[src/rtl/disp_pkg.sv]
// Shared types, op encodings and mode decode for the 7-seg scan multiplexer.
package disp_pkg;

  typedef enum logic [1:0] {
    MODE_OPERANDS,
    MODE_RESULT,
    MODE_BLANK
  } disp_mode_e;

  localparam logic [3:0] OP_RES0 = 4'b1000;
  localparam logic [3:0] OP_RES1 = 4'b0100;
  localparam logic [3:0] OP_BLK0 = 4'b0010;
  localparam logic [3:0] OP_BLK1 = 4'b0001;

  // Anything that is not one of the four recognised codes (zero, multi-hot) shows the operands.
  function automatic disp_mode_e decode_mode(input logic [3:0] op);
    case (op)
      OP_RES0, OP_RES1: return MODE_RESULT;
      OP_BLK0, OP_BLK1: return MODE_BLANK;
      default:          return MODE_OPERANDS;
    endcase
  endfunction

endpackage

[src/rtl/disp_prescaler.sv]
// Modulo-REFRESH_DIV counter; slot_tick is high during the terminal count cycle.
module disp_prescaler
  import disp_pkg::*;
#(
  parameter int REFRESH_DIV = 100000
) (
  input  logic clk,
  input  logic reset_n,
  output logic slot_tick
);

  localparam int CW = (REFRESH_DIV > 1) ? $clog2(REFRESH_DIV) : 1;

  generate
    if (REFRESH_DIV < 2) begin : g_bad_div
      $fatal(1, "disp_prescaler: REFRESH_DIV must be >= 2");
    end
  endgenerate

  logic [CW-1:0] cnt_reg;

  assign slot_tick = (cnt_reg == CW'(REFRESH_DIV - 1));

  always_ff @(posedge clk or negedge reset_n) begin
    if (!reset_n) begin
      cnt_reg <= '0;
    end else if (slot_tick) begin
      cnt_reg <= '0;
    end else begin
      cnt_reg <= cnt_reg + 1'b1;
    end
  end

endmodule

[src/rtl/disp_scan_mux.sv]
// Time-multiplexed 7-seg scanner with once-per-frame input snapshot.
// Optional build macro LEADING_ZERO_BLANK_EN darkens leading zero nibbles of each field.
module disp_scan_mux
  import disp_pkg::*;
#(
  parameter int N_DIGITS    = 8,
  parameter int DATA_W      = 8,
  parameter int REFRESH_DIV = 100000
) (
  input  logic                        clk,
  input  logic                        reset_n,
  input  logic [3:0]                  op,
  input  logic [DATA_W-1:0]           A,
  input  logic [DATA_W-1:0]           B,
  input  logic [DATA_W-1:0]           res,
  output logic [N_DIGITS-1:0]         anodo,
  output logic [3:0]                  digit,
  output logic [$clog2(N_DIGITS)-1:0] dig_idx,
  output logic                        frame_tick
);

  localparam int NF    = DATA_W / 4;
  localparam int IDX_W = $clog2(N_DIGITS);

`ifdef LEADING_ZERO_BLANK_EN
  localparam bit LZB = 1'b1;
`else
  localparam bit LZB = 1'b0;
`endif

  generate
    if (N_DIGITS < DATA_W / 2 || DATA_W % 4 != 0) begin : g_bad_params
      $fatal(1, "disp_scan_mux: need DATA_W%%4==0 and N_DIGITS >= DATA_W/2");
    end
  endgenerate

  logic slot_tick;
  logic frame_edge;

  disp_prescaler #(
    .REFRESH_DIV(REFRESH_DIV)
  ) u_prescaler (
    .clk      (clk),
    .reset_n  (reset_n),
    .slot_tick(slot_tick)
  );

  logic [IDX_W-1:0]    dig_idx_reg, dig_idx_next;
  logic [3:0]          shadow_op_reg, shadow_op_next;
  logic [DATA_W-1:0]   shadow_a_reg, shadow_a_next;
  logic [DATA_W-1:0]   shadow_b_reg, shadow_b_next;
  logic [DATA_W-1:0]   shadow_res_reg, shadow_res_next;
  logic [N_DIGITS-1:0] anodo_reg, anodo_next;
  logic [3:0]          digit_reg, digit_next;
  logic                frame_tick_reg;
  disp_mode_e          mode;

  logic [N_DIGITS-1:0]      slot_lit;
  logic [N_DIGITS-1:0][3:0] slot_nib;

  assign frame_edge = slot_tick && (dig_idx_reg == IDX_W'(N_DIGITS - 1));

  always_comb begin
    dig_idx_next    = dig_idx_reg;
    shadow_op_next  = shadow_op_reg;
    shadow_a_next   = shadow_a_reg;
    shadow_b_next   = shadow_b_reg;
    shadow_res_next = shadow_res_reg;
    if (slot_tick) begin
      dig_idx_next = frame_edge ? '0 : dig_idx_reg + 1'b1;
    end
    if (frame_edge) begin
      shadow_op_next  = op;
      shadow_a_next   = A;
      shadow_b_next   = B;
      shadow_res_next = res;
    end
  end

  // Outputs are computed from the post-edge index and snapshot so slot 0 of a new frame shows new data.
  assign mode = decode_mode(shadow_op_next);

  generate
    for (genvar gi = 0; gi < N_DIGITS; gi++) begin : g_slot
      if (gi < NF) begin : g_low
        logic a_show, r_show;
        assign a_show = !LZB || (gi == 0) || (|shadow_a_next[DATA_W-1:4*gi]);
        assign r_show = !LZB || (gi == 0) || (|shadow_res_next[DATA_W-1:4*gi]);
        assign slot_nib[gi] = (mode == MODE_RESULT) ? shadow_res_next[4*gi+:4]
                                                    : shadow_a_next[4*gi+:4];
        assign slot_lit[gi] = (mode == MODE_RESULT)   ? r_show :
                              (mode == MODE_OPERANDS) ? a_show : 1'b0;
      end else if (gi < 2 * NF) begin : g_high
        logic b_show;
        assign b_show = !LZB || (gi == NF) || (|shadow_b_next[DATA_W-1:4*(gi-NF)]);
        assign slot_nib[gi] = shadow_b_next[4*(gi-NF)+:4];
        assign slot_lit[gi] = (mode == MODE_OPERANDS) && b_show;
      end else begin : g_dark
        assign slot_nib[gi] = 4'h0;
        assign slot_lit[gi] = 1'b0;
      end
    end
  endgenerate

  always_comb begin
    anodo_next = '1;
    digit_next = 4'h0;
    if (slot_lit[dig_idx_next]) begin
      anodo_next = ~(N_DIGITS'(1) << dig_idx_next);
      digit_next = slot_nib[dig_idx_next];
    end
  end

  always_ff @(posedge clk or negedge reset_n) begin
    if (!reset_n) begin
      dig_idx_reg    <= '0;
      shadow_op_reg  <= '0;
      shadow_a_reg   <= '0;
      shadow_b_reg   <= '0;
      shadow_res_reg <= '0;
      anodo_reg      <= '1;
      digit_reg      <= 4'h0;
      frame_tick_reg <= 1'b0;
    end else begin
      dig_idx_reg    <= dig_idx_next;
      shadow_op_reg  <= shadow_op_next;
      shadow_a_reg   <= shadow_a_next;
      shadow_b_reg   <= shadow_b_next;
      shadow_res_reg <= shadow_res_next;
      anodo_reg      <= anodo_next;
      digit_reg      <= digit_next;
      frame_tick_reg <= frame_edge;
    end
  end

  assign anodo      = anodo_reg;
  assign digit      = digit_reg;
  assign dig_idx    = dig_idx_reg;
  assign frame_tick = frame_tick_reg;

endmodule

[config.mk]
export PLATFORM = asap7
export DESIGN_NAME = disp_scan_mux
export DESIGN_NICKNAME = d
export VERILOG_FILES = /design/src/rtl/disp_pkg.sv /design/src/rtl/disp_prescaler.sv /design/src/rtl/disp_scan_mux.sv
export SDC_FILE = /design/constraint.sdc
export NUM_CORES = 1
export LEC_CHECK = 0
export ABC_AREA = 1
export BUFFER_PORTS_ARGS = -buffer_cell BUFx2_ASAP7_75t_R
export CORE_MARGIN = 1
export CORE_UTILIZATION = 58
export CORNER = WC
export DETAILED_ROUTE_END_ITERATION = 7
export MAX_ROUTING_LAYER = M5
export PLACE_DENSITY = 0.81
export SYNTH_ARGS = -nofsm -noshare
export SYNTH_HDL_FRONTEND = slang
export SYNTH_SLANG_ARGS = --single-unit
[constraint.sdc]
# times in ps, capacitances in fF
create_clock -name clk -period 591 [get_ports clk]
set_clock_uncertainty 20 [all_clocks]
set_input_delay 0 -clock clk [delete_from_list [all_inputs] [get_ports clk]]
set_output_delay 0 -clock clk [all_outputs]
set_load 1 [all_outputs]
; Word-level counts from Yosys, hierarchy flattened
; Cells that the tools add are included.
[word_totals]
ff_bits = 61
latch_bits = 0
memories = 0
wordCells = 43
ram_bits = 0
romBits = 0
[classes]
magnitude_cmp = 1
div_mod_pow = 0
mul = 0
bitwise = 1
shift = 1
eq_ne = 7
n_mux = 18
n_addsub = 2
n_reduce_logical = 4
[op_table]
columns = op, count
row1 = $mux 8, 4
row2 = $mux 4, 5
row3 = $add 17x1->17 const B, 1
row4 = $eq 17x17->1 const B, 1
row5 = $mux 17, 1
row6 = $bmux 4 s3, 1
row7 = $not 8->8, 1
row8 = $shl 1x3->8 const A, 1
row9 = $mux 3, 2
row10 = $eq 4x1->1 const B, 1
row11 = $eq 4x2->1 const B, 1
row12 = $eq 4x3->1 const B, 1
row13 = $eq 4x4->1 const B, 1
row14 = $lt 3x4->1 const B, 1
row15 = $pmux 2 s2, 1
row16 = $reduce_or 2->1, 2
row17 = $add 3x1->3 const B, 1
row18 = $bmux 1 s3, 1
row19 = $eq 3x3->1 const B, 1
row20 = $mux 1, 3
row21 = $eq 2x1->1 const B, 1
row22 = $logic_not 2->1, 1
row23 = $logic_and 1x1->1, 1

; Logic depth before layout (Yosys ltp)
; Gate-level depths: netlist of the first run.
[depth]
depth_word = 12
depth_mapped = 13

; Modules after synthesis
; Synthesis of the first run repeated with hierarchy kept, for this count alone.
[hier_totals]
cells_unflattened = 343
hier_area_um2 = 50.228
[by_module_without_submodules]
columns = mod, cells_each, area_each_um2, instances, seq_area_each_um2
row1 = disp_scan_mux, 222, 32.674, 1, 15.163
row2 = disp_prescaler, 121, 17.554, 1, 6.444

; Worst setup path before layout of the first run
; No wires, ideal clock.
[synth_timing]
path_kind = reg2reg
start = register u_prescaler.cnt_reg[0]
end = register digit_reg[0], in the netlist digit[0]
t_required_ps = 531.5
path_buffers = 0
setup_ps = 39.5
period_less_slack_ps = 558.0
path_stages_with_launch = 13
arrival_time_ps = 498.4
path_slack_ps = 33.0
cell_sequence = DFFASRHQNx1 NOR2x2 NAND2x2 INVx2 NAND2x1 NOR2x2 AOI21x1 NOR2x2 XOR2x2 NOR2x2 AOI21x1 OAI21x1 AOI21x1
[synth_via]
elab_chain_cells = 12
elab_cells_between_ends = 26
[synth_rtl]
columns = element, line
row1 = "start, declared", disp_prescaler.sv:20  ; logic [CW-1:0] cnt_reg;
row2 = "start signal, assigned", disp_prescaler.sv:30  ; cnt_reg <= cnt_reg + 1'b1;
row3 = $eq 17x17->1 (*), disp_prescaler.sv:22  ; assign slot_tick = (cnt_reg == CW'(REFRESH_DIV - 1));
row4 = $logic_and 1x1->1 (*), disp_scan_mux.sv:61  ; assign frame_edge = slot_tick && (dig_idx_reg == IDX_W'(N_DIGITS - 1));
row5 = $mux 4 (*), disp_scan_mux.sv:72  ; if (frame_edge) begin
row6 = net shadow_op_next[3], disp_scan_mux.sv:49  ; logic [3:0] shadow_op_reg, shadow_op_next;
row7 = $eq 4x2->1 (tied with other cells), disp_pkg.sv:17  ; case (op)
row8 = $reduce_or 2->1, disp_pkg.sv:17
row9 = $pmux 2 s2 (*), disp_pkg.sv:17
row10 = $logic_not 2->1, "disp_scan_mux.sv:92, disp_scan_mux.sv:97"
row11 = $mux 1, disp_scan_mux.sv:92  ; (mode == MODE_OPERANDS) ? a_show : 1'b0;
row12 = $mux 1, disp_scan_mux.sv:91  ; assign slot_lit[gi] = (mode == MODE_RESULT) ? r_show :
row13 = $bmux 1 s3, disp_scan_mux.sv:108  ; if (slot_lit[dig_idx_next]) begin
row14 = $mux 1 (implied by the code), disp_scan_mux.sv:108
row15 = $mux 4 (*), disp_scan_mux.sv:108
row16 = net digit_next[0], disp_scan_mux.sv:54  ; logic [3:0] digit_reg, digit_next;
row17 = "end signal, assigned", disp_scan_mux.sv:131  ; digit_reg <= digit_next;
row18 = "end, declared", disp_scan_mux.sv:54
; The timed path passes the listed nets; every way through them passes the cells marked *. The select of a mux whose other input is x is not followed.

; Worst setup path after layout of the first run
[layout_timing]
start = register u_prescaler.cnt_reg[10]
end = register digit_reg[2], in the netlist digit[2]
; The elaborated chain is that of the path after synthesis.

==> results of run 1 <==
==> power breakdown <==
part	internal, uW	switching, uW
clock	38.7	33.7
combinational	10.2	10.3
sequential	63.6	0.306
total	112	44.3
==> worst register-to-register path: cells and delay by family, from the launching register on <==
family	cells	stage delay [ps]
AOI/OAI and AO/OA	2	50
xor gates and xnor gates	1	57
buffers and inverters	2	72
DFF	1	113
and+or+nand+nor	8	232
==> stage by stage <==
stage | TNS [ps] | area (sq um)
floorplan | 0 | 50.1
global placement | 0 | 54.6
detailed placement | 0 | 54.6
CTS | 0 | 63.9
global route | -31.7 | 64.4
finish | 0 | 64.4
==> layout by cell type (no fill, tap or decap), types with 3 or more instances in the layout <==
cell type,netlist,final
BUFx2,10,164
INVx1,66,66
TIEHIx1,1,61
DFFASRHQNx1,57,57
AO21x1,31,31
AND3x1,24,24
NAND2x1,25,24
AOI21x1,23,23
NOR2x1,15,14
OA21x2,14,14
OAI21x1,13,13
NOR2x2,10,11
XOR2x2,11,11
AND2x2,10,10
INVx2,8,8
NAND3x1,6,6
OR2x2,4,4
BUFx3,0,4
BUFx10,0,3
==> cell type report <==
class                           count  share of cell area, %
Sequential cell                    57                   33.5
Multi-Input combinational cell    197                   33.2
Timing Repair Buffer              159                   18.1
Inverter                           75                   5.32
Tie cell                           61                   4.14
Tap cell                           66                   2.99
Clock buffer                       14                   2.51
Clock inverter                      2                  0.271
==> cell families (layout without fill, tap and decap cells) <==
logic type / after synthesis / in the layout / share of synthesized area (%)
flip-flops: 57 / 57 / 45.5
XOR/XNOR: 12 / 12 / 4.05
other: 1 / 61 / 0.0921
AO/OA/AOI/OAI: 81 / 81 / 17.6
AND/OR/NAND/NOR: 104 / 104 / 23.2
buffers and inverters: 87 / 250 / 9.61
==> routing by layer <==
metal / GRT usage [%] / wire [microns] / share of wire, %
M3: 21.9 / 509 / 53
M7: - / 0 / 0
M5: 3.24 / 34 / 3.5
M2: 22.2 / 339 / 35
M4: 2.37 / 83 / 8.6
M6: - / 0 / 0
==> worst max-delay path by stage <==
stage / slack [ps] / start / to
floorplan: 33 / u_prescaler.cnt_reg[0] / digit[0]
global placement: 14 / u_prescaler.cnt_reg[0] / anodo[2]
detailed placement: 5 / u_prescaler.cnt_reg[0] / digit[2]
CTS: 9 / dig_idx[0] / digit[2]
global route: -5 / u_prescaler.cnt_reg[1] / anodo[2]
finish: 17 / u_prescaler.cnt_reg[10] / digit[2]
==> synth_stat cells, types with 2 or more instances <==
| cell | number |
|---|---|
| INVx1 | 66 |
| DFFASRHQNx1 | 57 |
| AO21x1 | 31 |
| NAND2x1 | 25 |
| AND3x1 | 24 |
| AOI21x1 | 23 |
| NOR2x1 | 15 |
| OA21x2 | 14 |
| OAI21x1 | 13 |
| XOR2x2 | 11 |
| AND2x2 | 10 |
| BUFx2 | 10 |
| NOR2x2 | 10 |
| INVx2 | 8 |
| NAND3x1 | 6 |
| OR2x2 | 4 |
| AND4x1 | 2 |
| NAND3x2 | 2 |
| NOR3x1 | 2 |
==> timing repair <==
| action | in CTS | in global routing |
|---|---|---|
| endpoints found under the hold margin | 64 | 1 |
| hold buffers | 99 | 1 |
| setup buffers | 4 | 4 |
| setup endpoints to repair | 8 | 8 |
| resized for setup | 0 | 3 |
| pin swaps | 2 | 5 |
==> reports/summary.txt, run 1 <==
pin count of the biggest net entering global routing = 33
fmax = 1740 MHz
vias in the first global route = 3647
Core ar. = 80.4 sq um
CTS tree = built
most frequent CP cell = NOR2x2
Slew headroom = 25.0%
Nets = 590
Worst Path Buf+Inv = 2
DRC = 0
final RePlAce weighted congestion = 0.584
kind of critical path = register to register
Antenna diodes = 0
# Max-Cap Violations = 0
WL per Instance = 1.53 microns
count of cell types in the netlist = 28
final core occ = 80.2%
Main synth FF type = DFFASRHQNx1
CP required = 632 ps
final WL = 966 microns
total power = 157 uW
GR Util All Layers = 13.3%
worst min path class = primary input to register
multi-input logic area = 21.4 sq um
num rows = 33
CP Launch Type = register
Vias = 3675
dpl ws = 4.99 ps
ANT nets after route = 0
leakage power = 0.722 uW
Initial Utilization = 59.1%
syn avg cell area = 0.139 sq um
IO Port Bufs = 41
Arr. time, crit path = 614 ps
outcome = complete, no violations
Mapped Area = 47.5 sq um
Sequential Area = 21.6 sq um
Avg Vias per Cell = 5.82
Largest register FFs = 17
FF-to-FF End = digit[2]
CTS Sinks = 57
Levels on crit path = 13
final hold slack = 9.05 ps
WHS Endpoint = shadow_a_reg[1]
period utilisation layout = 97.0%
Period minus WS final = 574 ps
slowest CP cell = DFFASRHQNx1
slowest stage delay, CP = 113 ps
clk buf depth = 2
initial DRC count = 46
clock slew at reported path FFs = 46 ps
Die Ht = 11.0 microns
final non-filler cell total = 631
H-tree lvl count = 3
Skew-Pair Late Insertion Delay = 93 ps
Async SR Flop Fraction = 100%
Area contributors post-synth = DFFASRHQNx1 46%, INVx1 6.1%, AO21x1 5.7%, AOI21x1 5.7%, NAND2x1 4.6%
Max Slew Vio Count = 0
Fill cells = 362
placed cells = 507
die width = 11.0 microns
synthesized instance count = 342
CP top delay family = simple AND/OR/NAND/NOR gates
sequential share of the synthesized area = 45.5%
final hold violations = 0
fin worst setup slack = 17.5 ps
Power Dens Cells = 2440 mW/mm^2
FF-to-FF setup slack = 17 ps
dpl hpwl = 637 microns
worst-path fanout max = 8
flops & latches, synth = 57
first-pass detailed-route iteration total = 4
post-synth top area cell = DFFASRHQNx1
Root Driver = BUFx2
P&R area growth vs syn = 35.8%
hold path depth = 7
Synth Warn # = 1
critical path capture point type = register
Setup Viol. Count Final = 0
worst hold path startpoint = A[1]
share of layout cells above drive strength 1 = 42.5%
DIE AREA = 122 sq um
Synth top area share = 45.5%
Slew @ Worst Pin = 240 ps
RSZ-0062 raised after global routing = true
worst vdd ir = 1.11 mV
worst r2r src = u_prescaler.cnt_reg[10]
R2R depth = 13
Num CTS Buffers = 9
I/O pin total = 46
first-pass GRT wire length = 1620 microns
crit-path cells = NOR2x2 > NAND2x1 > NOR2x2 > INVx1 > NOR2x2 > AOI21x1 > NOR2x2 > XOR2x2 > NOR2x2 > BUFx3 > NAND2x1 > NAND3x1 > AOI21x1
Congestion Overflow GR = 0
Power figures use the tool's default switching activity.
==> run 2, diff against run 1 <==
--- a/config.mk
+++ b/config.mk
@@ -11,5 +11,7 @@
 export CORE_UTILIZATION = 58
 export CORNER = WC
+export CTS_CLUSTER_DIAMETER = 5
 export DETAILED_ROUTE_END_ITERATION = 7
+export GPL_TIMING_DRIVEN = 0
 export MAX_ROUTING_LAYER = M5
 export PLACE_DENSITY = 0.81
==> constraint.sdc (replaced) <==
# times in ps, capacitances in fF
create_clock -name clk -period 591 [get_ports clk]
set_clock_uncertainty 20 [all_clocks]
set_input_delay 59.1 -clock clk [delete_from_list [all_inputs] [get_ports clk]]
set_output_delay 59.1 -clock clk [all_outputs]
set_load 1 [all_outputs]
==> run 2 against run 1 <==
  * Global-route usage fell by 1.4 points
  * Sequential share of layout area up 1.9 points
  * Die area is the same
  * Via count down 7.5%
  * Fmax fell by 2.0%
  * Non-clock buffer count down 52
  * Flip-flop and latch count did not move
  * Setup slack got worse by 11 ps
  * Hold slack improved by 0.29 ps
  * Final cell count down 8.2%
==> reports/summary.txt, run 2 (synthesis results as in run 1) <==
outcome = complete, no violations
final WL = 867 microns (-10%)
Num CTS Buffers = 9 (unchanged)
clk buf depth = 2 (unchanged)
critical path capture point type = register
num rows = 33 (unchanged)
Sw Ratio = 30.6% (+2.5 points)
fmax = 1710 MHz (-2.0%)
clock network power share = 42.0% (-4.0 points)
most frequent CP cell = NOR2x2
placed cells = 511 (+0.79%)
GR Util All Layers = 11.9% (-1.4 points)
grt M2 use = 20.2% (-1.9 points)
commonest non-fill, non-tap cell in the layout = BUFx2
CTS tree = built
kind of critical path = register to register
Vias = 3398 (-7.5%)
final hold violations = 0 (unchanged)
vias in the first global route = 3196 (-12%)
design internal power = 96.9 uW (-14%)
GR Util M3 = 18.3% (-3.6 points)
Nets = 538 (-8.8%)
sw power = 43.0 uW (-2.9%)
Setup Viol. Count Final = 0 (unchanged)
# Max-Cap Violations = 0 (unchanged)
Congestion Overflow GR = 0 (unchanged)
Initial Utilization = 59.1% (unchanged)
first-pass GRT wire length = 1430 microns (-12%)
CP required = 636 ps (+5 ps)
DIE AREA = 122 sq um (unchanged)
DRC = 0 (unchanged)
Core ar. = 80.4 sq um (unchanged)
WL per Instance = 1.50 microns (-2.2%)
GR peak layer = M2
Largest register FFs = 17 (unchanged)
Power Dens Cells = 2310 mW/mm^2 (-5.6%)
slowest CP cell = DFFASRHQNx1
Antenna diodes = 0 (unchanged)
Avg Vias per Cell = 5.87 (+0.77%)
slowest stage delay, CP = 110 ps (-2 ps)
Skew-Pair Late Insertion Delay = 94 ps (about the same)
dpl hpwl = 628 microns (-1.3%)
worst min path class = primary input to register
Fill cells = 399 (+10%)
I/O pin total = 46 (unchanged)
Slew @ Worst Pin = 156 ps (-83.9 ps)
clock slew at reported path FFs = 47 ps (about the same)
Die Ht = 11.0 microns (unchanged)
first-pass detailed-route iteration total = 5 (+1)
FF-to-FF setup slack = 6 ps (-11 ps)
pin count of the biggest net entering global routing = 21 (-36%)
Max Slew Vio Count = 0 (unchanged)
IO Port Bufs = 41 (unchanged)
Reg power frac = 45.5% (+4.8 points)
ANT nets after route = 0 (unchanged)
total power = 141 uW (-11%)
crit-path cells = NOR2x2 > NAND2x2 > NOR3x2 > NAND3x2 > BUFx12f > NOR2x2 > NOR2x2 > XNOR2x2 > OAI21x1 > OR2x2
RSZ-0062 raised after global routing = true
share of layout cells above drive strength 1 = 36.6% (-5.8 points)
Arr. time, crit path = 630 ps (+16 ps)
period utilisation layout = 99.0% (+1.9 points)
die width = 11.0 microns (unchanged)
initial DRC count = 68 (+48%)
worst vdd ir = 0.732 mV (-34%)
CP Launch Type = register
final RePlAce weighted congestion = 0.558 (-4.5%)
M4 usage = 2.66% (+0.30 points)
H-tree lvl count = 3 (unchanged)
CTS Sinks = 57 (unchanged)
leakage power = 0.682 uW (-5.5%)
P&R area growth vs syn = 28.4%
Root Driver = BUFx2
commonest non-fill, non-tap cells in the layout = 109 x BUFx2, 65 x INVx1, 61 x TIEHIx1, 57 x DFFASRHQNx1, 31 x AO21x1
Comb power frac = 12.5% (-0.8 points)
worst-path fanout max = 8 (unchanged)
final core occ = 75.9% (-4.3 points)
Slew headroom = 51.2% (+26 points)
Period minus WS final = 585 ps (+11.4 ps)
final non-filler cell total = 579 (-8.2%)
## run 2: cell count changes in the layout (fill, tap and decap cells not counted)
cell     change
BUFx3        -2
BUFx8        -1
INVx1        -1
INVx2        +1
NOR2x2       -1
BUFx2       -55
BUFx12       +1
BUFx6f       +3
NOR2x1       +1
BUFx10       -2
INVx4        -1
INVx3        +3
BUFx12f      +2
## run 2: critical path: cells and delay by family, from the launching register on
| family | cells | cell delay, ps |
|---|---|---|
| flip-flops | 1 | 110 |
| buffers and inverters | 1 | 37 |
| AO/OA/AOI/OAI | 1 | 65 |
| AND/OR/NAND/NOR | 7 | 257 |
| XOR/XNOR | 1 | 59 |
## run 2: power groups by stage
stage | Sequential [uW] | Clock, uW | Combinational [uW]
3_5_place_dp | 66.0 | 0 | 13.6
2_1_floorplan | 66.0 | 0 | 7.09
4_1_cts | 63.9 | 59.5 | 17.4
5_1_grt | 63.9 | 62.9 | 18.7
6_report | 63.9 | 59.1 | 17.6
3_3_place_gp | 66.1 | 0 | 12.6
## run 2: path summary, 6_finish.rpt
kind,startpoint,to,cells past startpoint
hold reg to reg,dig_idx[2],dig_idx[2],1
hold / removal,op[0],shadow_op_reg[0],4
min in group asynchronous,reset_n,frame_tick,5
max in group asynchronous,reset_n,anodo[3],6
setup reg to reg,u_prescaler.cnt_reg[0],anodo[1],10
setup / recovery,u_prescaler.cnt_reg[0],anodo[1],10
## run 2: cell type report
cell class | instances | area (sq um) | share of cell area, %
multi-input combinational | 197 | 21.3 | 35.0
timing repair buffer | 95 | 7.45 | 12.2
tap | 66 | 1.92 | 3.16
sequential | 57 | 21.6 | 35.4
clock buffer | 12 | 1.11 | 1.82
tie | 61 | 2.67 | 4.38
clock inverter | 4 | 0.306 | 0.502
buffer | 12 | 1.14 | 1.87
inverter | 75 | 3.44 | 5.64
## run 2: metrics by stage
step / worst slack [ps] / area (sq um) / setup TNS [ps] / hold slack (ps)
final: 6.04 / 61.0 / 0 / 9.34
after global routing: -9.89 / 61.0 / -44.1 / 3.52
after CTS: 11.9 / 60.3 / 0 / 1.10
after detailed placement: -20.6 / 55.5 / -151 / 56.5
after global placement: -11.0 / 55.0 / -76.0 / 67.3
after floorplan: 33.0 / 50.1 / 0 / -3.74
## run 2: repair_timing
| item | in CTS | in global routing |
|---|---|---|
| setup buffers | 4 | 6 |
| gates resized for setup | 1 | 1 |
| endpoints found under the setup margin | 8 | 8 |
| gates cloned | 0 | 0 |
| endpoints found under the hold margin | 48 | 1 |
| pin swaps | 1 | 10 |
| hold buffers | 41 | 1 |
## run 2: metal layers
layer  part of all wire, %  up-vias  wire (microns)
M7                       0        -               0
M6                       0        0               0
M5                     3.5        0              30
M4                     8.8       35              76
M3                      52      179             450
M2                      36     1851             309
M1                       -     1333               -
